--- config.mk ---
export PLATFORM = ihp-sg13g2
export DESIGN_NAME = instr_fetch_unit
export DESIGN_NICKNAME = d
export VERILOG_FILES = /design/src/rtl/instr_fetch_unit.sv
export SDC_FILE = /design/constraint.sdc
export NUM_CORES = 1
export LEC_CHECK = 0
export BUFFER_PORTS_ARGS = -buffer_cell sg13g2_buf_2
export CAP_MARGIN = 10
export CORE_MARGIN = 20
export CORE_UTILIZATION = 49
export CTS_CLUSTER_DIAMETER = 100
export DETAILED_ROUTE_END_ITERATION = 6
export GPL_ROUTABILITY_DRIVEN = 0
export HOLD_SLACK_MARGIN = 0.1
export PLACE_DENSITY = 0.8
export SLEW_MARGIN = 5
export SYNTH_ARGS = -nofsm -noshare
export SYNTH_HDL_FRONTEND = slang
export SYNTH_SLANG_ARGS = --single-unit
--- constraint.sdc ---
create_clock -name clk -period 1.31 [get_ports clk]
set_input_delay 0.262 -clock clk [delete_from_list [all_inputs] [get_ports clk]]
set_output_delay 0.262 -clock clk [all_outputs]
set_load 0.1 [all_outputs]
--- src/rtl/instr_fetch_unit.sv ---
// Instruction fetch stage: PC, one outstanding imem request, small decode FIFO.
// Optional macro IFU_MISALIGN_TRAP_EN adds fetch_misalign and a sticky HALT state.
module instr_fetch_unit #(
    parameter int unsigned     XLEN      = 32,
    parameter logic [XLEN-1:0] RESET_PC  = '0,
    parameter int unsigned     BUF_DEPTH = 2
) (
    input  logic            clk,
    input  logic            rst,
    output logic            imem_req,
    output logic [XLEN-1:0] imem_addr,
    input  logic            imem_rvalid,
    input  logic [31:0]     imem_rdata,
    input  logic            redirect_en,
    input  logic [XLEN-1:0] redirect_pc,
    output logic            inst_valid,
    input  logic            inst_ready,
    output logic [31:0]     inst,
    output logic [XLEN-1:0] inst_pc,
    output logic [6:0]      opcode,
    output logic [2:0]      funct3,
    output logic [6:0]      funct7
`ifdef IFU_MISALIGN_TRAP_EN
    ,
    output logic            fetch_misalign
`endif
);

    localparam int unsigned PTR_W = (BUF_DEPTH > 1) ? $clog2(BUF_DEPTH) : 1;
    localparam int unsigned CNT_W = PTR_W + 1;

    typedef enum logic [1:0] {
        StReq,
        StWait,
        StDrop
`ifdef IFU_MISALIGN_TRAP_EN
        ,
        StHalt
`endif
    } state_e;

    state_e           state;
    logic [XLEN-1:0]  pc;
    logic [CNT_W-1:0] count;
    logic [PTR_W-1:0] rd_ptr;
    logic [PTR_W-1:0] wr_ptr;
    logic [XLEN+31:0] fifo_mem [BUF_DEPTH];
    logic             redirect_take;
    logic [XLEN-1:0]  redirect_target;
    logic             push;
    logic             pop;

    assign imem_req   = (state == StReq) && (count < CNT_W'(BUF_DEPTH)) && !rst;
    assign imem_addr  = pc;
    assign inst_valid = (count != '0);
    assign {inst_pc, inst} = fifo_mem[rd_ptr];
    assign opcode     = inst[6:0];
    assign funct3     = inst[14:12];
    assign funct7     = inst[31:25];

`ifdef IFU_MISALIGN_TRAP_EN
    logic redirect_bad;
    assign redirect_take = redirect_en && (state != StHalt);
    assign redirect_bad  = (redirect_pc[1:0] != 2'b00);
`else
    assign redirect_take = redirect_en;
`endif
    assign redirect_target = {redirect_pc[XLEN-1:2], 2'b00};

    // A redirect cancels any same-cycle push or pop.
    assign push = (state == StWait) && imem_rvalid && !redirect_take;
    assign pop  = inst_valid && inst_ready && !redirect_take;

    always_ff @(posedge clk) begin
        if (rst) begin
            state  <= StReq;
            pc     <= RESET_PC;
            count  <= '0;
            rd_ptr <= '0;
            wr_ptr <= '0;
`ifdef IFU_MISALIGN_TRAP_EN
            fetch_misalign <= 1'b0;
`endif
        end else if (redirect_take) begin
            count  <= '0;
            rd_ptr <= '0;
            wr_ptr <= '0;
`ifdef IFU_MISALIGN_TRAP_EN
            if (redirect_bad) begin
                state          <= StHalt;
                fetch_misalign <= 1'b1;
            end else
`endif
            begin
                pc <= redirect_target;
                // An issued or in-flight request must be drained before refetching.
                case (state)
                    StReq:   state <= imem_req ? StDrop : StReq;
                    default: state <= imem_rvalid ? StReq : StDrop;
                endcase
            end
        end else begin
            case (state)
                StReq: begin
                    if (imem_req) state <= StWait;
                end
                StWait: begin
                    if (imem_rvalid) begin
                        state <= StReq;
                        pc    <= pc + XLEN'(4);
                    end
                end
                StDrop: begin
                    if (imem_rvalid) state <= StReq;
                end
                default: state <= state;
            endcase
            if (push) wr_ptr <= wr_ptr + PTR_W'(1);
            if (pop) rd_ptr <= rd_ptr + PTR_W'(1);
            if (push && !pop) begin
                count <= count + CNT_W'(1);
            end else if (pop && !push) begin
                count <= count - CNT_W'(1);
            end
        end
    end

    always_ff @(posedge clk) begin
        if (push && !rst) fifo_mem[wr_ptr] <= {pc, imem_rdata};
    end

endmodule

==> out/results.ini, run 1 <==
[status]
status=finished, violations left
failed_checks=max-fanout violations, negative setup slack

[yosys]
syn_inst=616
ys_seq_elements=161
synth_common_cells=mux2_1 (189), dfrbpq_1 (161), buf_1 (47), a21oi_1 (27), nand2_1 (24)
synth_seq_area_share_pct=57.0
avgSynthCellArea_um2=22.4
ys_types=36
ys_top_cells_by_area=dfrbpq_1 (57%), mux2_1 (25%), buf_1 (2.5%), a21oi_1 (1.8%), o21ai_1 (1.5%)
yosysWarnings=1
synth_top_area_share_pct=57.0
yosysMostFrequentCell=mux2_1
syn-cell-area_mm2=0.0138
synth_ff_type=dfrbpq_1
yosysTopAreaCell=dfrbpq_1

[sta]
fanout_violations=1
setup_violations=79
fmax_mhz=712
finClkSkew_ns=0.0153
hold_viol=0
worstMarginPinSlew_ns=0.239
relSlewSlack_pct=90.5
finalCriticalPeriod_ns=1.40
finalMaxSlewViolations=0
period_share_pct=107
setup_slack_ns=-0.0940
rsz0062_at_grt=yes

[critical_path]
critical_path_class=reg2out
rrSetupSlack_ns=0
crit_arrival_ns=1.14
critPathLaunchType=flop
crit_required_ns=1.05
crit_path_end_kind=primary output
path_max_fanout=7

[cells_and_area]
syn_to_final_growth_pct=63.3
final_util_pct=82.9
layout-drive-gt1-share_pct=32.3
fin_nets=1172
fill_cells=798
fin_cells=1106
seq_area_mm2=0.00793
antenna_cells=0
multiInputGateArea_mm2=0.00550

[grt]
grt_usage_pct=10.1
grt_pass1_wl_um=48500
overflow=0
grt_pass1_vias=6359
grt_max_degree=17
antenna_found_initial=0

[clock_tree]
cts_buffer_depth=3
cts_tree=built
htreeDepth=5
cts_made_buffers=49
clkTransAtPathRegs_ns=0.03
clock_sinks=161
clockRootBuffer=buf_8
clk_latency_ns=0.38

[drt]
wl_per_cell_um=30.1
wl_metal2_um=19300
wl_metal4_um=559
dr_total_vias=5950
wl_metal3_um=13400
drt_first_pass_iters=4
viasPerCell=5.38
routed_wl_um=33200
drt-initial-drc-count=311
ant_nets=0
drc=0

[hold_path]
hold_path.class=in2reg

[floorplan]
die_area_mm2=0.0433
chipWidth_um=208
core_mm2=0.0272
num_rows=43
start_util_pct=50.8
tap_cells=0
die_y_um=208
io_pins=184

[power_and_ir_drop]
p_leak_nw=586
ir_drop_uv=8980
p_per_area_mw_per_mm2=799

[placement]
numPortBuffers=177
place_hpwl_um=22700
placed_cells=977

[flow_run]
max_cap_viol_count=0

-- layer usage --
metal | track usage [%] | part of all wire, % | vias up
Metal2 | 27.0 | 58 | 2747
Metal3 | 14.8 | 40 | 106
Metal5 | 0 | 0 | -
Metal4 | 0 | 1.7 | 0
Metal1 | - | - | 3097
-- worst max-delay path, cell delays in order (launching register included) --
cell and delay [ns]:
dfrbpq_2 0.22, buf_8 0.11, buf_8 0.08, mux2_2 0.24
buf_16 0.12
-- layout make-up --
| class | instances | area share (%) |
|---|---|---|
| clock buffer | 53 | 6.79 |
| clock inverter | 1 | 0.0241 |
| inverter | 10 | 0.241 |
| multi-input combinational | 375 | 24.4 |
| sequential | 161 | 35.1 |
| tie | 165 | 5.30 |
| timing repair buffer | 341 | 28.2 |
-- cells by family (layout without fill, tap and decap cells) --
kind of cell / after synthesis / count (layout) / share of synthesized area, %
AO/OA/AOI/OAI: 53 / 53 / 3.57
XOR/XNOR: 28 / 28 / 2.94
buffers and inverters: 78 / 405 / 4.44
flip-flops: 161 / 161 / 57.0
multiplexers: 189 / 189 / 24.8
other: 2 / 165 / 0.105
AND/OR/NAND/NOR: 105 / 105 / 7.10
-- sequential cells by signal (all words and copies together), names as in the netlist, named ones only --
name	flops
imem_addr	30
state	2
count	2
wr_ptr	1
fifo_mem	124
rd_ptr	1
-- final timing paths --
check	startpoint	cells past startpoint	to
max	flop	4	opcode[6]
min	imem_rdata[17]	2	fifo_mem[0][17]
max reg2reg	state[0]	7	imem_addr[10]
min reg2reg	fifo_mem[0][58]	1	fifo_mem[0][58]
-- what timing repair did --
action	in CTS	in global routing
pin swaps	5	10
resized for setup	59	25
hold buffers	54	0
setup endpoints to repair	88	112
endpoints found under the hold margin	81	0
setup buffers	7	14
cloned	0	0
-- cells in the final DEF, fill, tap and decap left out, drive strengths merged --
master | synthesis | layout
nand4 | 12 | 12
dfrbpq | 161 | 161
nor3 | 7 | 7
inv | 10 | 11
a21oi | 27 | 27
a22oi | 1 | 1
nand3 | 11 | 11
a221oi | 1 | 1
mux2 | 189 | 189
and2 | 7 | 7
nor4 | 8 | 8
and3 | 1 | 1
nor2b | 4 | 4
or2 | 5 | 5
or4 | 2 | 2
nand2 | 25 | 25
nor2 | 15 | 15
tiehi | 1 | 161
a21o | 1 | 1
buf | 68 | 340
dlygate4sd3 | 0 | 54
nand3b | 1 | 1
o21ai | 23 | 23
xnor2 | 14 | 14
tielo | 1 | 4
or3 | 3 | 3
and4 | 1 | 1
xor2 | 14 | 14
nand2b | 3 | 3
-- power by group --
part           internal, mW  total (mW)  switching (mW)
combinational          2.38        5.22            2.84
clock                  3.66        5.34            1.68
sequential             7.30        7.49           0.194
-- per-stage QoR --
stage / area (um^2) / power, mW / setup TNS [ns] / setup slack, ns / hold WS, ns
6_report: 22600 / 18.1 / -4.90 / -0.0940 / 0.114
5_1_grt: 22600 / 18.5 / -9.88 / -0.157 / 0.104
4_1_cts: 22400 / 18.0 / -7.34 / -0.130 / 0.100
3_5_place_dp: 19600 / 12.4 / -0.357 / -0.0372 / 0.309
3_3_place_gp: 19600 / 12.4 / 0 / 0.00518 / 0.308
2_1_floorplan: 15200 / 10.2 / -1.17 / -0.143 / 0.297
Power figures use the tool's default switching activity.
==> run 2: changes to the inputs <==
- REMOVE_ABC_BUFFERS: not set -> 1
==> run 2 against run 1 <==
Effect of this change: the run still ends with max-fanout violations, negative setup slack unresolved; power decreased by 0.66%; design area increased by 0.50%; setup slack got worse by 0.0067 ns; utilization increased by 0.41 points; non-clock buffer count increased by 4; critical path type unchanged; largest power group unchanged.
==> out/results.ini, run 2 (synthesis results as in run 1) <==
[status]
status=finished, violations left
failed_checks=max-fanout violations, negative setup slack

[cells_and_area]
fin_nets=1176  ; +0.34%
syn_to_final_growth_pct=64.2
largest_reg_flops=124  ; unchanged
fill_cells=807  ; +1.1%
mostFrequentLayoutCell=tiehi
largest-register=fifo_mem
antenna_cells=0  ; unchanged
layout-drive-gt1-share_pct=32.1  ; -0.18 points
design_area_mm2=0.0227  ; +0.50%
final_cell_mix=tiehi (161), dfrbpq_1 (156), mux2_1 (134), buf_2 (105)

[grt]
antenna_found_initial=0  ; unchanged
grt_pass1_wl_um=48700  ; +0.46%
grt_pass1_vias=6331  ; -0.44%
grt_max_degree=17  ; unchanged
overflow=0  ; unchanged
grt_usage_pct=10.2  ; +0.087 points

[drt]
routed_wl_um=34000  ; +2.4%
drc=0  ; unchanged
dr_total_vias=5921  ; -0.49%
ant_nets=0  ; unchanged
drt-initial-drc-count=306  ; -1.6%
wl_per_cell_um=30.8  ; +2.4%
drt_first_pass_iters=4  ; unchanged
viasPerCell=5.35  ; -0.49%

[floorplan]
core_mm2=0.0272  ; unchanged
num_rows=43  ; unchanged
chipWidth_um=208  ; unchanged
die_y_um=208  ; unchanged
io_pins=184  ; unchanged
start_util_pct=50.8  ; unchanged
die_area_mm2=0.0433  ; unchanged
tap_cells=0  ; unchanged

[critical_path]
crit_arrival_ns=1.15  ; about the same
crit_required_ns=1.05  ; about the same
crit_buf_inv=4  ; +1
path_max_fanout=7  ; unchanged
path_depth=5  ; +1
critical_path_class=reg2out
crit_path_end_kind=primary output
rr_worst_depth=6  ; -1
cp_cell_sequence=buf_2, buf_8, buf_1, mux2_2, buf_16
crit_slowest_cell=dfrbpq_2
critPathLaunchType=flop
slowest_delay_ns=0.22  ; -0.02 ns
crit_family=buffers and inverters

[power_and_ir_drop]
ir_drop_uv=8920  ; -0.67%
p_leak_nw=582  ; -0.75%
p_per_area_mw_per_mm2=790  ; -1.1%
power_mw=17.9  ; -0.66%

[clock_tree]
clock_sinks=161  ; unchanged
clockRootBuffer=buf_8
clk_latency_ns=0.37  ; about the same
cts_tree=built
cts_made_buffers=49  ; unchanged
cts_buffer_depth=3  ; unchanged
htreeDepth=5  ; unchanged
clkTransAtPathRegs_ns=0.03  ; about the same

[hold_path]
min_path_cells=3  ; +1
hold_path.class=in2reg

[sta]
hold_viol=0  ; unchanged
tns_ns=-5.02  ; -0.123 ns
setup_slack_ns=-0.101  ; -0.00668 ns
fmax_mhz=709  ; -0.47%
rsz0062_at_grt=yes
finalCriticalPeriod_ns=1.41  ; +0.00668 ns
finalMaxSlewViolations=0  ; unchanged
worstMarginPinSlew_ns=0.238  ; -0.000581 ns
period_share_pct=108  ; +0.51 points
finClkSkew_ns=0.00672  ; -0.00854 ns
relSlewSlack_pct=90.5  ; about the same
fanout_violations=1  ; unchanged
setup_violations=78  ; -1.3%

[placement]
pre_cts_ws_ns=-0.0850  ; -0.0478 ns
place_hpwl_um=22800  ; +0.44%
numPortBuffers=177  ; unchanged
placedInstanceArea_mm2=0.0193  ; -1.6%

[flow_run]
max_cap_viol_count=0  ; unchanged

[run 2: through the flow]
step | util (%) | hold slack [ns] | std cells
finish | 83.4 | 0.108 | 1106
global route | 83.4 | 0.0971 | 1106
CTS | 81.6 | 0.103 | 1088
detailed placement | 70.7 | 0.311 | 983
global placement | 70.7 | 0.307 | 983
floorplan | - | 0.293 | 711
[run 2: cell type report]
type,instances,area (um^2),share of cell area [%]
clock inverter,1,5.44,0.0240
multi-input combinational,375,5500,24.2
clock buffer,49,1500,6.63
inverter,10,54.4,0.240
tie,165,1200,5.28
sequential,161,7900,34.8
timing repair buffer,345,6540,28.8
[run 2: path summary, 6_finish.rpt]
| check | end | slack (ns) | from |
|---|---|---|---|
| max reg2reg | imem_addr[25] | 0.01 | imem_addr[17] |
| min | imem_addr[29] | 0.11 | redirect_pc[29] |
| max | inst_pc[14] | -0.10 | flop |
| min reg2reg | fifo_mem[0][42] | 0.31 | fifo_mem[0][42] |
[run 2: power by group]
part / internal (mW) / total (mW) / switching, mW
logic: 2.34 / 5.20 / 2.86
clock network: 3.62 / 5.26 / 1.64
registers: 7.29 / 7.48 / 0.191
total: 13.2 / 17.9 / 4.69
[run 2: tightest hold or removal path, cell delays in order]
cell     delay (ns)
buf_2          0.06
o21ai_1        0.08
a21oi_1        0.04
[run 2: timing repair]
action / CTS / global route
hold buffers: 49 / 3
endpoints found under the setup margin: 102 / 165
gates cloned: 0 / 0
endpoints found under the hold margin: 77 / 3
pin swaps: 2 / 5
gates resized for setup: 122 / 39
setup buffers: 6 / 15
[run 2: routing by layer]
layer	track usage, %	vias to the layer above	routed length [um]
Metal3	15.5	121	14200
Metal5	0	-	0
Metal2	26.2	2707	19100
Metal1	-	3093	-
Metal4	0.228	0	791
==> run 3: changes to the inputs <==
- CELL_PAD_IN_SITES_DETAIL_PLACEMENT: not set -> 1
- CELL_PAD_IN_SITES_GLOBAL_PLACEMENT: not set -> 1
- CORE_UTILIZATION: 49 -> 41
==> run 3 against run 2 <==
Effect of this change: the flow still finishes with violations (max-fanout violations, negative setup slack); via count grew 0.69%; register-to-register slack gained 0.03 ns; utilization shrank 13 points; critical path depth is the same; sequential share of layout area shrank 0.22 points; largest power group unchanged; highest routed layer unchanged.
==> out/results.ini, run 3 (synthesis results as in run 1) <==
[drt]
drt_first_pass_iters=4  ; unchanged
routed_wl_um=37400  ; +9.9%
wl_metal4_um=279  ; -65%
viasPerCell=5.49  ; +2.5%
ant_nets=0  ; unchanged
wl_per_cell_um=34.4  ; +12%
wl_metal2_um=21200  ; +11%
drc=0  ; unchanged
wl_metal3_um=16000  ; +13%
dr_total_vias=5962  ; +0.69%
drt-initial-drc-count=252  ; -18%

[power_and_ir_drop]
p_leak_nw=776  ; +33%
power_mw=18.2  ; +1.8%
seqPwrFrac_pct=41.0  ; -0.7 points
p_clk_share_pct=29.1  ; -0.2 points
combPwrFrac_pct=29.9  ; +0.9 points
p_per_area_mw_per_mm2=799  ; +1.2%
internal_power_mw=13.4  ; +1.4%
power.switching_mw=4.81  ; +2.7%
ir_drop_uv=13500  ; +51%
p_sw_share_pct=26.4  ; +0.23 points

[clock_tree]
cts_tree=built
clock_sinks=161  ; unchanged
cts_buffer_depth=3  ; unchanged
clk_latency_ns=0.37  ; about the same
clkTransAtPathRegs_ns=0.03  ; about the same
clockRootBuffer=buf_8
htreeDepth=5  ; unchanged
cts_made_buffers=49  ; unchanged

[sta]
finalMaxSlewViolations=0  ; unchanged
fmax_mhz=700  ; -1.2%
setup_violations=78  ; unchanged
finClkSkew_ns=0.00710  ; +0.000382 ns
hold_viol=0  ; unchanged
fanout_violations=1  ; unchanged
setup_slack_ns=-0.118  ; -0.0170 ns
finalCriticalPeriod_ns=1.43  ; +0.0170 ns
relSlewSlack_pct=90.6  ; +0.14 points
worstMarginPinSlew_ns=0.235  ; -0.00362 ns
period_share_pct=109  ; +1.3 points
rsz0062_at_grt=yes

[cells_and_area]
final_cell_mix=tiehi (161), dfrbpq_1 (158), mux2_1 (131), buf_2 (104), buf_16 (98)
multiInputGateArea_mm2=0.00551  ; +0.13%
fin_nets=1156  ; -1.7%
largest_reg_flops=124  ; unchanged
syn_to_final_growth_pct=65.1
seq_area_mm2=0.00789  ; about the same
layout-drive-gt1-share_pct=32.8  ; +0.68 points
antenna_cells=0  ; unchanged
mostFrequentLayoutCell=tiehi
largest-register=fifo_mem
fin_cells=1086  ; -1.8%
fill_cells=1686  ; +110%

[floorplan]
num_rows=47  ; +9.3%
chipWidth_um=224  ; +7.5%
die_y_um=224  ; +7.5%
start_util_pct=42.4  ; -8.3 points
tap_cells=0  ; unchanged
die_area_mm2=0.0500  ; +16%
core_mm2=0.0326  ; +20%
io_pins=184  ; unchanged

[flow_run]
max_cap_viol_count=0  ; unchanged

[grt]
grt_pass1_wl_um=55300  ; +14%
overflow=0  ; unchanged
grt_usage_pct=9.85  ; -0.35 points
antenna_found_initial=0  ; unchanged
grt_max_degree=17  ; unchanged
grt_pass1_vias=6671  ; +5.4%

[critical_path]
path_max_fanout=8  ; +1
crit_required_ns=1.05  ; about the same
critical_path_class=reg2out
critPathLaunchType=flop
crit_arrival_ns=1.17  ; +0.02 ns
crit_path_end_kind=primary output

[hold_path]
hold_path.class=in2reg

[status]
status=finished, violations left
failed_checks=max-fanout violations, negative setup slack

[placement]
place_hpwl_um=25600  ; +12%
placed_cells=978  ; -0.51%
numPortBuffers=177  ; unchanged

## run 3: changes by cell type in the layout (fill, tap and decap cells not counted), moves of 3 or more
cell,before,now
buf_8,82,61
mux2_1,134,131
buf_1,65,49
buf_16,82,98
buf_4,8,12
mux2_2,55,58
## run 3: cell type report
| cell class | instances | area share (%) |
|---|---|---|
| flip-flops and latches | 161 | 34.6 |
| clock buffers | 49 | 6.59 |
| tie cells | 165 | 5.25 |
| multi-input cells | 375 | 24.1 |
| inverters | 10 | 0.238 |
| clock inverters | 1 | 0.0238 |
| repair buffers | 325 | 29.2 |
## run 3: path summary, 6_finish.rpt
kind	endpoint	cells past startpoint	start	slack, ns
worst max-delay path	inst[8]	5	flop	-0.12
worst min-delay path	imem_addr[23]	3	redirect_pc[23]	0.11
worst max register to register	imem_addr[12]	7	imem_addr[6]	0.04
worst min register to register	fifo_mem[0][40]	1	fifo_mem[0][40]	0.31
## run 3: worst max-delay path: stages (launching register included)
cell      delay, ns
dfrbpq_2       0.23
buf_16         0.10
buf_16         0.08
buf_16         0.07
mux2_2         0.20
buf_16         0.10
## run 3: timing repair
item                       4_1_cts  5_1_grt
setup endpoints to repair      196      108
pin swaps                        4        9
hold buffers                    50        0
setup buffers                    4        4
hold endpoints to repair        78        0
resized for setup               93       28
## run 3: power groups by stage
stage / Clock, mW / Sequential (mW) / Combinational [mW]
floorplan: 0 / 7.66 / 2.41
global placement: 0 / 7.49 / 5.14
detailed placement: 0 / 7.52 / 5.18
CTS: 5.30 / 7.46 / 5.40
global route: 5.61 / 7.51 / 5.62
finish: 5.32 / 7.48 / 5.45
## run 3: metrics by stage
| stage | utilization, % | hold WS (ns) | instance area [um^2] | setup WS [ns] | TNS [ns] |
|---|---|---|---|---|---|
| 2_1_floorplan | - | 0.293 | 14400 | -3.13 | -448.32 |
| 3_3_place_gp | 60.9 | 0.308 | 19800 | -0.0877 | -5.98 |
| 3_5_place_dp | 60.9 | 0.310 | 19800 | -0.0873 | -5.23 |
| 4_1_cts | 69.5 | 0.103 | 22600 | -0.142 | -7.48 |
| 5_1_grt | 70.1 | 0.106 | 22800 | -0.196 | -12.41 |
| 6_report | 70.1 | 0.108 | 22800 | -0.118 | -6.25 |
## run 3: layer usage
| metal | GRT usage, % | vias to the layer above | part of all wire, % |
|---|---|---|---|
| Metal3 | 15.2 | 62 | 43 |
| Metal5 | 0 | - | 0 |
| Metal4 | 0 | 0 | 0.75 |
| Metal1 | - | 3046 | - |
| Metal2 | 25.3 | 2854 | 57 |
